## config.mk

```make
export PLATFORM = ihp-sg13g2
export DESIGN_NAME = passcode_entry_controller_flat
export DESIGN_NICKNAME = d
export VERILOG_FILES = /design/src/rtl/passcode_entry_controller_pkg.sv /design/src/rtl/passcode_entry_controller_if.sv /design/src/rtl/passcode_entry_controller_alarm_down_timer.sv /design/src/rtl/passcode_entry_controller.sv /design/src/flat_wrapper.sv
export SDC_FILE = /design/constraint.sdc
export NUM_CORES = 1
export LEC_CHECK = 0
export CAP_MARGIN = 20
export CORE_MARGIN = 25
export CORE_UTILIZATION = 35
export CTS_CLUSTER_DIAMETER = 100
export CTS_CLUSTER_SIZE = 4
export DETAILED_ROUTE_END_ITERATION = 8
export DONT_BUFFER_PORTS = 1
export SLEW_MARGIN = 20
export SYNTH_ARGS = -nofsm -noshare
export SYNTH_HDL_FRONTEND = slang
export SYNTH_SLANG_ARGS = --single-unit
```

## constraint.sdc

```tcl
create_clock -name clock -period 3.09 [get_ports clock]
set_clock_uncertainty 0.15 [all_clocks]
set_input_delay 0.618 -clock clock [delete_from_list [all_inputs] [get_ports clock]]
set_output_delay 0.618 -clock clock [all_outputs]
set_load 0.03 [all_outputs]
```

## src/rtl/passcode_entry_controller_pkg.sv

```systemverilog
// Shared alarm keypad definitions: digit width, BCD range,
// factory passcode and controller state encodings.
package passcode_entry_controller_pkg;

    localparam int          DIGIT_W            = 4;
    localparam logic [3:0]  BCD_MAX            = 4'd9;
    localparam logic [15:0] ALARM_DEFAULT_CODE = 16'h1234;

    localparam logic [2:0] ST_IDLE    = 3'd0;
    localparam logic [2:0] ST_ENTRY   = 3'd1;
    localparam logic [2:0] ST_CHECK   = 3'd2;
    localparam logic [2:0] ST_PROG    = 3'd3;
    localparam logic [2:0] ST_LOCKOUT = 3'd4;

    function automatic logic is_bcd(input logic [DIGIT_W-1:0] d);
        return d <= BCD_MAX;
    endfunction

endpackage

```

## src/rtl/passcode_entry_controller_if.sv

```systemverilog
// Keypad-side strobes in, alarm status and result pulses out.
// master = keypad/display side, slave = passcode controller.
interface passcode_entry_controller_if;
    import passcode_entry_controller_pkg::*;

    logic               key_valid;
    logic [DIGIT_W-1:0] key_digit;
    logic               key_clear;
    logic               prog_req;
    logic               armed;
    logic               access_granted;
    logic               access_denied;
    logic               prog_done;
    logic               lockout;
    logic [2:0]         digits_entered;

    modport master (
        output key_valid, key_digit, key_clear, prog_req,
        input  armed, access_granted, access_denied,
        input  prog_done, lockout, digits_entered
    );

    modport slave (
        input  key_valid, key_digit, key_clear, prog_req,
        output armed, access_granted, access_denied,
        output prog_done, lockout, digits_entered
    );

endinterface

```

## src/rtl/passcode_entry_controller_alarm_down_timer.sv

```systemverilog
// Reloadable down counter; expired flags the last enabled
// cycle of a CYCLES-long run. Holds at zero, never wraps.
module alarm_down_timer #(
    parameter int unsigned CYCLES = 1
) (
    input  logic clock,
    input  logic reset,
    input  logic load,
    input  logic enable,
    output logic expired
);

    localparam int W = $clog2(CYCLES + 1);
    localparam logic [W-1:0] RELOAD = W'(CYCLES);

    logic [W-1:0] count;

    // Reload on demand, otherwise count down while enabled
    always_ff @(posedge clock) begin
        if (reset) begin
            count <= '0;
        end else if (load) begin
            count <= RELOAD;
        end else if (enable && count != '0) begin
            count <= count - 1'b1;
        end
    end

    assign expired = enable && !load && (count == W'(1));

endmodule

```

## src/rtl/passcode_entry_controller.sv

```systemverilog
// Keypad passcode sequencer: collects digits, checks or
// reprograms the stored code, arms/disarms, locks out on failures.
module passcode_entry_controller
    import passcode_entry_controller_pkg::*;
#(
    parameter int          CODE_LEN       = 4,
    parameter int          MAX_FAILS      = 3,
    parameter int unsigned LOCKOUT_CYCLES = 250_000_000,
    parameter int unsigned TIMEOUT_CYCLES = 500_000_000,
    parameter logic [CODE_LEN*DIGIT_W-1:0] DEFAULT_CODE = ALARM_DEFAULT_CODE
) (
    input logic clock,
    input logic reset,
    passcode_entry_controller_if.slave bus
);

    localparam int CW = CODE_LEN * DIGIT_W;
    localparam int FW = $clog2(MAX_FAILS + 1);
    localparam logic [FW-1:0] FAIL_MAX = FW'(MAX_FAILS);
    localparam logic [3:0]    LAST     = 4'(CODE_LEN - 1);

    logic [2:0]    state;
    logic [CW-1:0] entry_buf;
    logic [CW-1:0] code_reg;
    logic [CW-1:0] shifted;
    logic [3:0]    cnt;
    logic [FW-1:0] fails;
    logic          armed_q;
    logic          lockout_q;
    logic          granted_q;
    logic          denied_q;
    logic          done_q;

    logic in_input;
    logic clear_hit;
    logic prog_go;
    logic take_key;
    logic last_key;
    logic match;
    logic fail_hit;
    logic check_bad;
    logic to_exp;
    logic lock_exp;

    assign in_input  = (state == ST_ENTRY) || (state == ST_PROG);
    assign clear_hit = bus.key_clear && (in_input || state == ST_IDLE);
    assign prog_go   = (state == ST_IDLE) && bus.prog_req && !armed_q;
    assign take_key  = bus.key_valid && is_bcd(bus.key_digit) && !clear_hit
                     && (in_input || (state == ST_IDLE && !prog_go));
    assign last_key  = take_key && in_input && (cnt == LAST);
    assign shifted   = {entry_buf[CW-DIGIT_W-1:0], bus.key_digit};
    assign match     = (entry_buf == code_reg);
    assign fail_hit  = (fails >= FAIL_MAX - 1'b1);
    assign check_bad = (state == ST_CHECK) && !match;

    alarm_down_timer #(.CYCLES(TIMEOUT_CYCLES)) u_timeout (
        .clock   (clock),
        .reset   (reset),
        .load    (take_key || prog_go),
        .enable  (in_input),
        .expired (to_exp)
    );

    alarm_down_timer #(.CYCLES(LOCKOUT_CYCLES)) u_lockout (
        .clock   (clock),
        .reset   (reset),
        .load    (check_bad && fail_hit),
        .enable  (state == ST_LOCKOUT),
        .expired (lock_exp)
    );

    // Sequencer: state, entry shift register and digit count
    always_ff @(posedge clock) begin
        if (reset) begin
            state     <= ST_IDLE;
            entry_buf <= '0;
            cnt       <= '0;
        end else begin
            case (state)
                ST_IDLE: begin
                    if (prog_go) begin
                        state     <= ST_PROG;
                        entry_buf <= '0;
                        cnt       <= '0;
                    end else if (take_key) begin
                        state     <= ST_ENTRY;
                        entry_buf <= shifted;
                        cnt       <= 4'd1;
                    end
                end
                ST_ENTRY, ST_PROG: begin
                    if (clear_hit || to_exp) begin
                        state     <= ST_IDLE;
                        entry_buf <= '0;
                        cnt       <= '0;
                    end else if (last_key) begin
                        state     <= (state == ST_ENTRY) ? ST_CHECK : ST_IDLE;
                        entry_buf <= (state == ST_ENTRY) ? shifted : '0;
                        cnt       <= '0;
                    end else if (take_key) begin
                        entry_buf <= shifted;
                        cnt       <= cnt + 1'b1;
                    end
                end
                ST_CHECK: begin
                    state     <= (!match && fail_hit) ? ST_LOCKOUT : ST_IDLE;
                    entry_buf <= '0;
                end
                ST_LOCKOUT: begin
                    if (lock_exp) state <= ST_IDLE;
                end
                default: state <= ST_IDLE;
            endcase
        end
    end

    // Stored code, arming, failure count and lockout flag
    always_ff @(posedge clock) begin
        if (reset) begin
            code_reg  <= DEFAULT_CODE;
            armed_q   <= 1'b0;
            fails     <= '0;
            lockout_q <= 1'b0;
        end else begin
            if (last_key && state == ST_PROG) code_reg <= shifted;
            if (state == ST_CHECK) begin
                if (match) begin
                    armed_q <= ~armed_q;
                    fails   <= '0;
                end else begin
                    fails     <= fail_hit ? FAIL_MAX : fails + 1'b1;
                    lockout_q <= fail_hit;
                end
            end
            if (state == ST_LOCKOUT && lock_exp) begin
                lockout_q <= 1'b0;
                fails     <= '0;
            end
        end
    end

    // One-cycle result pulses
    always_ff @(posedge clock) begin
        if (reset) begin
            granted_q <= 1'b0;
            denied_q  <= 1'b0;
            done_q    <= 1'b0;
        end else begin
            granted_q <= (state == ST_CHECK) && match;
            denied_q  <= check_bad;
            done_q    <= last_key && (state == ST_PROG);
        end
    end

    assign bus.armed          = armed_q;
    assign bus.lockout        = lockout_q;
    assign bus.access_granted = granted_q;
    assign bus.access_denied  = denied_q;
    assign bus.prog_done      = done_q;
    assign bus.digits_entered = in_input ? cnt[2:0] : 3'd0;

endmodule

```

## src/flat_wrapper.sv

```systemverilog
// flat-port wrapper written by rule: the top's interface ports become plain ports
module passcode_entry_controller_flat import passcode_entry_controller_pkg::*;
#(
    parameter int          CODE_LEN       = 4,
    parameter int          MAX_FAILS      = 3,
    parameter int unsigned LOCKOUT_CYCLES = 250_000_000,
    parameter int unsigned TIMEOUT_CYCLES = 500_000_000,
    parameter logic [CODE_LEN*DIGIT_W-1:0] DEFAULT_CODE = ALARM_DEFAULT_CODE
)
  (clock, reset, bus_key_valid, bus_key_digit, bus_key_clear, bus_prog_req, bus_armed, bus_access_granted, bus_access_denied, bus_prog_done, bus_lockout, bus_digits_entered);
  passcode_entry_controller_if bus_i ();
  input logic clock;
  input logic reset;
  input wire logic [$bits(bus_i.key_valid)-1:0] bus_key_valid;
  input wire logic [$bits(bus_i.key_digit)-1:0] bus_key_digit;
  input wire logic [$bits(bus_i.key_clear)-1:0] bus_key_clear;
  input wire logic [$bits(bus_i.prog_req)-1:0] bus_prog_req;
  output wire logic [$bits(bus_i.armed)-1:0] bus_armed;
  output wire logic [$bits(bus_i.access_granted)-1:0] bus_access_granted;
  output wire logic [$bits(bus_i.access_denied)-1:0] bus_access_denied;
  output wire logic [$bits(bus_i.prog_done)-1:0] bus_prog_done;
  output wire logic [$bits(bus_i.lockout)-1:0] bus_lockout;
  output wire logic [$bits(bus_i.digits_entered)-1:0] bus_digits_entered;
  assign bus_i.key_valid = bus_key_valid;
  assign bus_i.key_digit = bus_key_digit;
  assign bus_i.key_clear = bus_key_clear;
  assign bus_i.prog_req = bus_prog_req;
  assign bus_armed = bus_i.armed;
  assign bus_access_granted = bus_i.access_granted;
  assign bus_access_denied = bus_i.access_denied;
  assign bus_prog_done = bus_i.prog_done;
  assign bus_lockout = bus_i.lockout;
  assign bus_digits_entered = bus_i.digits_entered;
  passcode_entry_controller #(.CODE_LEN(CODE_LEN), .MAX_FAILS(MAX_FAILS), .LOCKOUT_CYCLES(LOCKOUT_CYCLES), .TIMEOUT_CYCLES(TIMEOUT_CYCLES), .DEFAULT_CODE(DEFAULT_CODE)) u_core (.clock(clock), .reset(reset), .bus(bus_i));
endmodule
```

==> run summary, run 1 <==
outcome: finished with violations
violated checks: fanout limit
Ports: 17
Reg power frac: 0.578
Synth warnings: 1
cell area after synthesis: 9760 µm²
WP data required: 2.32 ns
postcts setup bufs: 0
crit path time final: 2.03 ns
Top reg by flops: u_core.u_timeout.count
Seq/Total Area, Yosys: 0.517
HP Class: reg -> reg
routed vias: 4,024
layer with the highest usage: Metal2
Leak Pwr: 1040 nW
Metal3 Use GR: 0.0700
Initial DRC Count: 308
CP startpoint kind: register
GRT Metal2 Usage: 0.119
Wirelength per Cell: 22.6 µm
Worst Path Class, Setup: reg -> out
Die Span Y: 217 µm
Routability Congestion: 0.454
setup TNS: 0 ns
Gate Count Post-Synth: 584
hold buffers post-CTS: 0
RSZ-0062 raised after global routing: false
final hold violations: 0
final instance area: 11,200 µm²
vias in the first global route: 4,108
Clock Sinks: 103
post-synthesis simple-gate area fraction: 0.264
via/cell ratio: 5.75
DRC violations left: 0
CORE AREA: 27,000 µm²
share of cells above drive strength 1: 0.0429
max-cap viol count: 0
synthesized-area fraction occupied by xor and xnor cells: 0.0759
dpl hpwl: 11.7 mm
combinational power share: 0.062
Avg Cell Area, Syn: 16.7 µm²
Sw Ratio: 0.168
complex-gate fraction of the synthesized area: 0.103
Routed Antenna Nets: 0
grt Metal4 use: 0.000276
n_taps: 0
post-layout util: 0.415
largest family of logic cells by synthesized area: simple AND/OR/NAND/NOR gates
P per Cell Area: 292 nW/µm²
Routed WL: 15.8 mm
Setup crit end kind: primary output
worst skew pair latency: 0.30 ns
H-tree Lvls: 4
area of the die: 47,100 µm²
clock share of power: 0.360
mux contribution to synthesized area: 0.00576
root buf cell: buf_8
Total Routing Usage GR: 0.0459
clock slew at reported path FFs: 0.03 ns
die width: 217 µm
Detailed Routing Iterations Pass 1: 4
CP Data Arrival Time: 1.26 ns
remaining global-route overflow: 0
max-fanout violation count: 1
Row Count: 43
ys flop type: dfrbpq_1
Power Internal: 0.00272 W
Slew Limit Fails: 0
Yosys cell types: 33
placed cell areas: 10,400 µm²
biggest regs: u_core.u_timeout.count: 29 flops, u_core.u_lockout.count: 28 flops
Worst Path Max Fanout: 8
Net Switching: 0.000551 W
max FFs per register: 29
Area Growth Syn to Fin: 14.7%
antenna violations before repair: 0
part of the cycle the worst path needs: 0.657
CTS tree: done
Starting Density: 0.361
worst hold slack: 0.151 ns
VDD IR max: 0.00259 V
Nets: 702
first-pass GRT wire length: 25.6 mm
relative max-transition margin: 0.827
largest net degree at the start of global routing: 54
flops & latches, synth: 103
CTS Buf Count: 17
Buffers on Ports: 0
Diodes inserted: 0
CTS max path bufs: 2
Highest Clock Rate: 0.492 GHz
worst-margin pin slew: 0.435 ns
# setup viols final: 0
PostCTS Resize Cnt: 0
critical path, stage by stage (launching register included):
cell and delay, ns:
dfrbpq_1 0.26, nand2b_1 0.28, nor2_1 0.42
kinds of logic after synthesis:
group,after synthesis
other,1
AO/OA/AOI/OAI,100
multiplexers,3
XOR/XNOR,51
flip-flops,103
buffers and inverters,46
AND/OR/NAND/NOR,280
routing by layer:
| layer | routed length (µm) | up-vias |
|---|---|---|
| Metal3 | 6530 | 57 |
| Metal5 | 0 | - |
| Metal2 | 8980 | 1769 |
| Metal1 | - | 2198 |
| Metal4 | 308 | 0 |
cell usage after synthesis (6+ instances only):
cell type / number / area share
xnor2_1: 24 / 0.036
nand3b_1: 6 / 0.0078
inv_1: 13 / 0.0073
nand2b_1: 14 / 0.013
nand2_1: 57 / 0.042
nor3_1: 29 / 0.027
nor2b_1: 15 / 0.014
dfrbpq_1: 103 / 0.52
and2_1: 24 / 0.022
or3_1: 9 / 0.012
o21ai_1: 28 / 0.026
a21oi_1: 46 / 0.043
nor2_1: 52 / 0.039
buf_2: 10 / 0.0093
xor2_1: 27 / 0.040
a21o_1: 18 / 0.023
nor4_1: 20 / 0.022
or2_1: 13 / 0.012
nand4_1: 8 / 0.0089
nand3_1: 18 / 0.017
nor4_2: 6 / 0.013
buf_1: 23 / 0.017
cell type report:
class / count / area, µm²
Clock inverter: 9 / 49.0
Tie cell: 103 / 748
Multi-Input combinational cell: 434 / 4380
Clock buffer: 17 / 749
Sequential cell: 103 / 5050
Timing Repair Buffer: 21 / 152
Fill cell: 1662 / 15800
Inverter: 13 / 70.8
stage by stage:
| stage | setup slack (ns) | std cells | power, W |
|---|---|---|---|
| floorplan | 1.28 | 686 | 0.00208 |
| global placement | 1.12 | 674 | 0.00210 |
| detailed placement | 1.07 | 674 | 0.00211 |
| CTS | 1.01 | 700 | 0.00330 |
| global route | 0.894 | 700 | 0.00338 |
| finish | 1.06 | 700 | 0.00327 |
path summary, 6_finish.rpt:
check / slack (ns) / endpoint / cells past startpoint / start
worst max-delay path: 1.06 / bus_digits_entered[0] / 2 / u_core.state[0]
worst min-delay path: 0.15 / u_core.code_reg[7] / 2 / u_core.code_reg[7]
worst max register to register: 1.10 / u_core.u_lockout.count[4] / 8 / u_core.u_lockout.count[7]
worst min register to register: 0.15 / u_core.code_reg[7] / 2 / u_core.code_reg[7]
layout by cell type (no fill, tap or decap), types with 2 or more instances in the layout:
cell type  count
a21o_1        18
a21oi_1       46
a21oi_2        2
a221oi_1       3
a22oi_1        3
and2_1        24
and4_1         2
buf_1         21
buf_16        16
dfrbpq_1     103
inv_1         22
mux2_1         2
nand2_1       57
nand2b_1      14
nand3_1       18
nand3b_1       6
nand4_1        8
nor2_1        52
nor2b_1       15
nor3_1        29
nor3_2         2
nor4_1        20
nor4_2         6
o21ai_1       28
or2_1         13
or3_1          9
or4_1          3
tiehi        103
xnor2_1       24
xor2_1        27
power groups by stage:
stage,clock (W),sequential [W],combinational [W]
floorplan,0,0.00190,0.000177
global placement,0,0.00191,0.000196
detailed placement,0,0.00191,0.000201
CTS,0.00120,0.00189,0.000202
global route,0.00125,0.00190,0.000230
finish,0.00118,0.00189,0.000204
(Power assumes the default switching activity.)
==> inputs of run 2 (changes only) <==
==> constraint.sdc (replaced) <==
create_clock -name clock -period 1.6 [get_ports clock]
set_clock_uncertainty 0.15 [all_clocks]
set_input_delay 0.32 -clock clock [delete_from_list [all_inputs] [get_ports clock]]
set_output_delay 0.32 -clock clock [all_outputs]
set_load 0.03 [all_outputs]
==> run summary, run 2 (synthesis gave the netlist of run 1 again) <==
Slew Limit Fails: 0 (unchanged)
reg2reg end: u_core.state[1] (was u_core.u_lockout.count[4])
commonest non-fill, non-tap cell in the layout: tiehi
worst hold start: reset (was u_core.code_reg[7])
first-pass GRT wire length: 26.4 mm (was 25.6 mm)
max-cap viol count: 0 (unchanged)
worst-margin pin slew: 0.261 ns (was 0.435 ns)
RSZ-0062 raised after global routing: true (was false)
DRC violations left: 0 (unchanged)
Nets: 762 (was 702)
clock slew at reported path FFs: 0.03 ns (about the same)
# fillers: 1,638 (was 1,662)
Post-Layout Cell Count: 760 (was 700)
largest net degree at the start of global routing: 54 (unchanged)
Area Growth Syn to Fin: 22.3% (was 14.7%)
antenna violations before repair: 0 (unchanged)
Leak Pwr: 998 nW (was 1040 nW)
Worst Path Max Fanout: 4 (was 8)
die width: 217 µm (unchanged)
via/cell ratio: 5.61 (was 5.75)
crit path time final: 1.51 ns
final hold violations: 0 (unchanged)
Placed Instances: 706 (was 674)
n_taps: 0 (unchanged)
CP Data Arrival Time: 1.53 ns (was 1.26 ns)
share of cells above drive strength 1: 0.100 (was 0.0429)
outcome: finished with violations (unchanged)
max FFs per register: 29 (unchanged)
CTS tree: done (unchanged)
P per Cell Area: 539 nW/µm² (was 292 nW/µm²)
Clock Sinks: 103 (unchanged)
Routed WL: 16.5 mm (was 15.8 mm)
# setup viols final: 0 (unchanged)
Slowest-stage cell, CP: dfrbpq_2 (was nor2_1)
CP startpoint kind: register (unchanged)
wire length on Metal4: 276 µm (was 308 µm)
Diodes inserted: 0 (unchanged)
Hold Path End: u_core.fails[0] (was u_core.code_reg[7])
Total Routing Usage GR: 0.0472 (was 0.0459)
Row Count: 43 (unchanged)
max incr delay on CP: 0.19 ns (was 0.42 ns)
biggest regs: u_core.u_timeout.count: 29 flops, u_core.u_lockout.count: 28 flops (unchanged)
remaining global-route overflow: 0 (unchanged)
commonest non-fill, non-tap cells in the layout: tiehi, dfrbpq_1, nand2_1 (was dfrbpq_1, tiehi, nand2_1)
worst path bufs/invs: 2 (was 0)
final instance area: 11,900 µm² (was 11,200 µm²)
relative max-transition margin: 0.896 (was 0.827)
Setup crit end kind: register (was primary output)
max-fanout violation count: 2 (was 1)
vias in the first global route: 4,347 (was 4,108)
CTS Buf Count: 17 (unchanged)
CORE AREA: 27,000 µm² (unchanged)
Metal3 wire length: 6.83 mm (was 6.53 mm)
Starting Density: 0.361 (unchanged)
HP Class: in -> reg (was reg -> reg)
Worst Path Class, Setup: reg -> reg (was reg -> out)
R2R setup slack: 0.09 ns (was 1.10 ns)
Routed Antenna Nets: 0 (unchanged)
violated checks: fanout limit (unchanged)
WP data required: 1.62 ns (was 2.32 ns)
area of the die: 47,100 µm² (unchanged)
Buffers on Ports: 0 (unchanged)
wire length on Metal2: 9.40 mm (was 8.98 mm)
H-tree Lvls: 4 (unchanged)
Highest Clock Rate: 0.661 GHz
RR Startpoint: u_core.u_lockout.count[9] (was u_core.u_lockout.count[7])
worst skew pair latency: 0.30 ns (about the same)
Ports: 17 (unchanged)
CP top delay family: simple AND/OR/NAND/NOR gates (unchanged)
Die Span Y: 217 µm (unchanged)
CP Cell Sequence: nor4_2 > nand4_1 > buf_2 > nor4_1 > buf_2 > nand2b_1 > nand3b_1 > o21ai_1 (was nand2b_1 > nor2_1)
placed cell areas: 10,700 µm² (was 10,400 µm²)
Wirelength per Cell: 21.7 µm (was 22.6 µm)
part of the cycle the worst path needs: 0.946
setup TNS: 0 ns (unchanged)
R2R cell count: 8 (unchanged)
worst hold slack: 0.0125 ns (was 0.151 ns)
CTS max path bufs: 2 (unchanged)
Top reg by flops: u_core.u_timeout.count (unchanged)
VDD IR max: 0.0206 V (was 0.00259 V)
routed vias: 4,260 (was 4,024)
WHS Path Cells: 2 (unchanged)
Initial DRC Count: 232 (was 308)
Critical Path Most Common Cell: buf_2
root buf cell: buf_8 (unchanged)
dpl hpwl: 12.0 mm (was 11.7 mm)
Detailed Routing Iterations Pass 1: 4 (unchanged)
Routability Congestion: 0.453 (was 0.454)
## run 2: changes by cell type in the layout (fill, tap and decap cells not counted), sizes merged
cell         change
dlygate4sd3      +6
buf             +54
## run 2: layout make-up
class / instances / area, µm² / share of cell area
clock buffers: 17 / 749 / 0.0628
repair buffers: 81 / 751 / 0.0630
multi-input cells: 434 / 4510 / 0.378
tie cells: 103 / 748 / 0.0627
inverters: 13 / 70.8 / 0.00593
clock inverters: 9 / 49.0 / 0.00411
flip-flops and latches: 103 / 5060 / 0.424
## run 2: power breakdown
part           switching, W  internal, W  total, W
clock              0.000765      0.00151   0.00228
combinational      0.000290     0.000200  0.000490
sequential        0.0000632      0.00360   0.00366
total               0.00112      0.00531   0.00643
## run 2: routing by layer
metal,part of all wire,GRT usage
Metal5,0.00079,0
Metal2,0.57,0.122
Metal4,0.017,0.000828
Metal3,0.41,0.0719
## run 2: stage by stage
step / utilization / power [W] / setup WS, ns
4_1_cts: 0.428 / 0.00642 / 0.00423
6_report: 0.442 / 0.00643 / 0.0871
2_1_floorplan: - / 0.00401 / 0.0825
5_1_grt: 0.442 / 0.00665 / -0.0197
3_5_place_dp: 0.395 / 0.00410 / 0.0129
3_3_place_gp: 0.395 / 0.00409 / 0.0372
## run 2: worst max-delay path by stage
stage | endpoint | start | cells after the start
after floorplan | u_core.entry_buf[10] | u_core.u_timeout.count[18] | 8
after global placement | u_core.state[1] | u_core.u_lockout.count[12] | 8
after detailed placement | u_core.u_timeout.count[18] | u_core.u_timeout.count[11] | 7
after CTS | u_core.u_lockout.count[26] | u_core.u_lockout.count[12] | 7
after global routing | u_core.u_lockout.count[12] | u_core.u_lockout.count[9] | 8
final | u_core.state[1] | u_core.u_lockout.count[9] | 8
## run 2: what timing repair did
item                                    in CTS  in global routing
pin swaps                                    0                 23
hold endpoints to repair                    42                 45
setup buffers                                2                 19
endpoints found under the setup margin       5                 80
gates resized for setup                      3                 31
hold buffers                                 3                  4
==> inputs of run 3 (changes only) <==
--- a/config.mk
+++ b/config.mk
@@ -6,9 +6,9 @@
 export NUM_CORES = 1
 export LEC_CHECK = 0
 export CAP_MARGIN = 20
+export CORE_ASPECT_RATIO = 0.9
 export CORE_MARGIN = 25
 export CORE_UTILIZATION = 35
-export CTS_CLUSTER_DIAMETER = 100
 export CTS_CLUSTER_SIZE = 4
 export DETAILED_ROUTE_END_ITERATION = 8
 export DONT_BUFFER_PORTS = 1
==> run summary, run 3 (synthesis gave the netlist of run 1 again) <==
worst-margin pin slew: 0.236 ns (was 0.261 ns)
Starting Density: 0.359 (was 0.361)
final hold violations: 41 (was 0)
H-tree Lvls: 4 (unchanged)
CTS Buf Count: 17 (unchanged)
Worst Path Max Fanout: 6 (was 4)
Metal3 wire length: 6.63 mm (was 6.83 mm)
wire length on Metal2: 9.07 mm (was 9.40 mm)
CP startpoint kind: register (unchanged)
first-pass GRT wire length: 26.0 mm (was 26.4 mm)
area of the die: 47,100 µm² (about the same)
Leak Pwr: 1010 nW (was 998 nW)
Initial DRC Count: 191 (was 232)
Wirelength per Cell: 21.2 µm (was 21.7 µm)
largest net degree at the start of global routing: 54 (unchanged)
Worst Path Class, Setup: reg -> reg (unchanged)
max-cap viol count: 0 (unchanged)
crit path time final: 1.52 ns (was 1.51 ns)
commonest non-fill, non-tap cell in the layout: tiehi (unchanged)
Highest Clock Rate: 0.659 GHz (was 0.661 GHz)
Top reg by flops: u_core.u_timeout.count (unchanged)
Buffers on Ports: 0 (unchanged)
vias in the first global route: 4,321 (was 4,347)
Final WS setup: 0.0823 ns (was 0.0871 ns)
dpl hpwl: 12.1 mm (was 12.0 mm)
HP Class: in -> reg (unchanged)
WP data required: 1.64 ns (was 1.62 ns)
n_taps: 0 (unchanged)
DRC violations left: 0 (unchanged)
routed vias: 4,239 (was 4,260)
final instance area: 11,900 µm² (about the same)
commonest non-fill, non-tap cells in the layout: tiehi, dfrbpq_1, nand2_1, buf_1, nor2_1 (was tiehi, dfrbpq_1, nand2_1)
Routed Antenna Nets: 0 (unchanged)
part of the cycle the worst path needs: 0.949 (was 0.946)
worst skew pair latency: 0.31 ns (was 0.30 ns)
CTS max path bufs: 2 (unchanged)
via/cell ratio: 5.58 (was 5.61)
relative max-transition margin: 0.906 (was 0.896)
Nets: 761 (was 762)
Row Count: 41 (was 43)
outcome: finished with violations (unchanged)
Setup crit end kind: register (unchanged)
Total Routing Usage GR: 0.0464 (was 0.0472)
Detailed Routing Iterations Pass 1: 4 (unchanged)
biggest regs: u_core.u_timeout.count: 29 flops, u_core.u_lockout.count: 28 flops (unchanged)
placed cell areas: 10,700 µm² (about the same)
worst hold slack: -0.0628 ns (was 0.0125 ns)
Area Growth Syn to Fin: 22.4% (was 22.3%)
clock slew at reported path FFs: 0.03 ns (about the same)
Die Span Y: 208 µm (was 217 µm)
antenna violations before repair: 0 (unchanged)
max-fanout violation count: 1 (was 2)
max FFs per register: 29 (unchanged)
Ports: 17 (unchanged)
setup TNS: 0 ns (unchanged)
wire length on Metal4: 387 µm (was 276 µm)
Clock Sinks: 103 (unchanged)
violated checks: hold timing, fanout limit (was fanout limit)
Slew Limit Fails: 0 (unchanged)
Diodes inserted: 0 (unchanged)
root buf cell: buf_8 (unchanged)
VDD IR max: 0.0142 V (was 0.0206 V)
Routability Congestion: 0.463 (was 0.453)
# setup viols final: 0 (unchanged)
share of cells above drive strength 1: 0.0909 (was 0.100)
die width: 226 µm (was 217 µm)
Routed WL: 16.1 mm (was 16.5 mm)
CP Data Arrival Time: 1.56 ns (was 1.53 ns)
CORE AREA: 27,200 µm² (was 27,000 µm²)
CTS tree: done (unchanged)
remaining global-route overflow: 0 (unchanged)
P per Cell Area: 534 nW/µm² (was 539 nW/µm²)
dpl ws: 0.00120 ns (was 0.0129 ns)
## run 3: timing repair
action / in CTS / in global routing
resized for setup: 0 / 32
hold endpoints to repair: 29 / 32
setup buffers: 0 / 16
setup endpoints to repair: 0 / 78
hold buffers: 4 / 3
## run 3: final timing paths
| check | startpoint | end | slack (ns) | cells after the start |
|---|---|---|---|---|
| max | u_core.u_timeout.count[10] | u_core.entry_buf[10] | 0.08 | 7 |
| min | reset | u_core.u_timeout.count[16] | -0.06 | 1 |
| max reg2reg | u_core.u_timeout.count[10] | u_core.entry_buf[10] | 0.08 | 7 |
| min reg2reg | u_core.code_reg[11] | u_core.code_reg[11] | 0.15 | 2 |
## run 3: power by group
group / switching, W / total (W) / internal, W
Combinational: 0.000268 / 0.000459 / 0.000191
Sequential: 0.0000580 / 0.00365 / 0.00359
Clock: 0.000753 / 0.00227 / 0.00151
## run 3: per-layer routing
metal | vias to the layer above | global-route usage | share of wire
Metal1 | 2318 | - | -
Metal5 | - | 0 | 0
Metal3 | 60 | 0.0714 | 0.41
Metal4 | 0 | 0 | 0.024
Metal2 | 1861 | 0.120 | 0.56
## run 3: cell type report
| type | count | area, µm² |
|---|---|---|
| tie cells | 103 | 748 |
| fillers | 1650 | 15200 |
| clock inverters | 9 | 49.0 |
| multi-input cells | 434 | 4530 |
| repair buffers | 80 | 746 |
| flip-flops and latches | 103 | 5050 |
| clock buffers | 17 | 749 |
| inverters | 13 | 70.8 |
## run 3: critical path, stage by stage (launching register included)
cell	delay [ns]
dfrbpq_1	0.18
or2_1	0.18
or4_1	0.24
nor3_2	0.17
o21ai_1	0.11
and2_2	0.12
buf_1	0.12
a21o_1	0.13
## run 3: metrics by stage
| stage | cells | power (W) | util | hold WS (ns) |
|---|---|---|---|---|
| detailed placement | 710 | 0.00410 | 0.395 | 0.148 |
| global route | 759 | 0.00659 | 0.440 | -0.0781 |
| global placement | 710 | 0.00409 | 0.395 | 0.138 |
| finish | 759 | 0.00638 | 0.440 | -0.0628 |
| floorplan | 686 | 0.00401 | - | 0.123 |
| CTS | 740 | 0.00640 | 0.427 | -0.0386 |
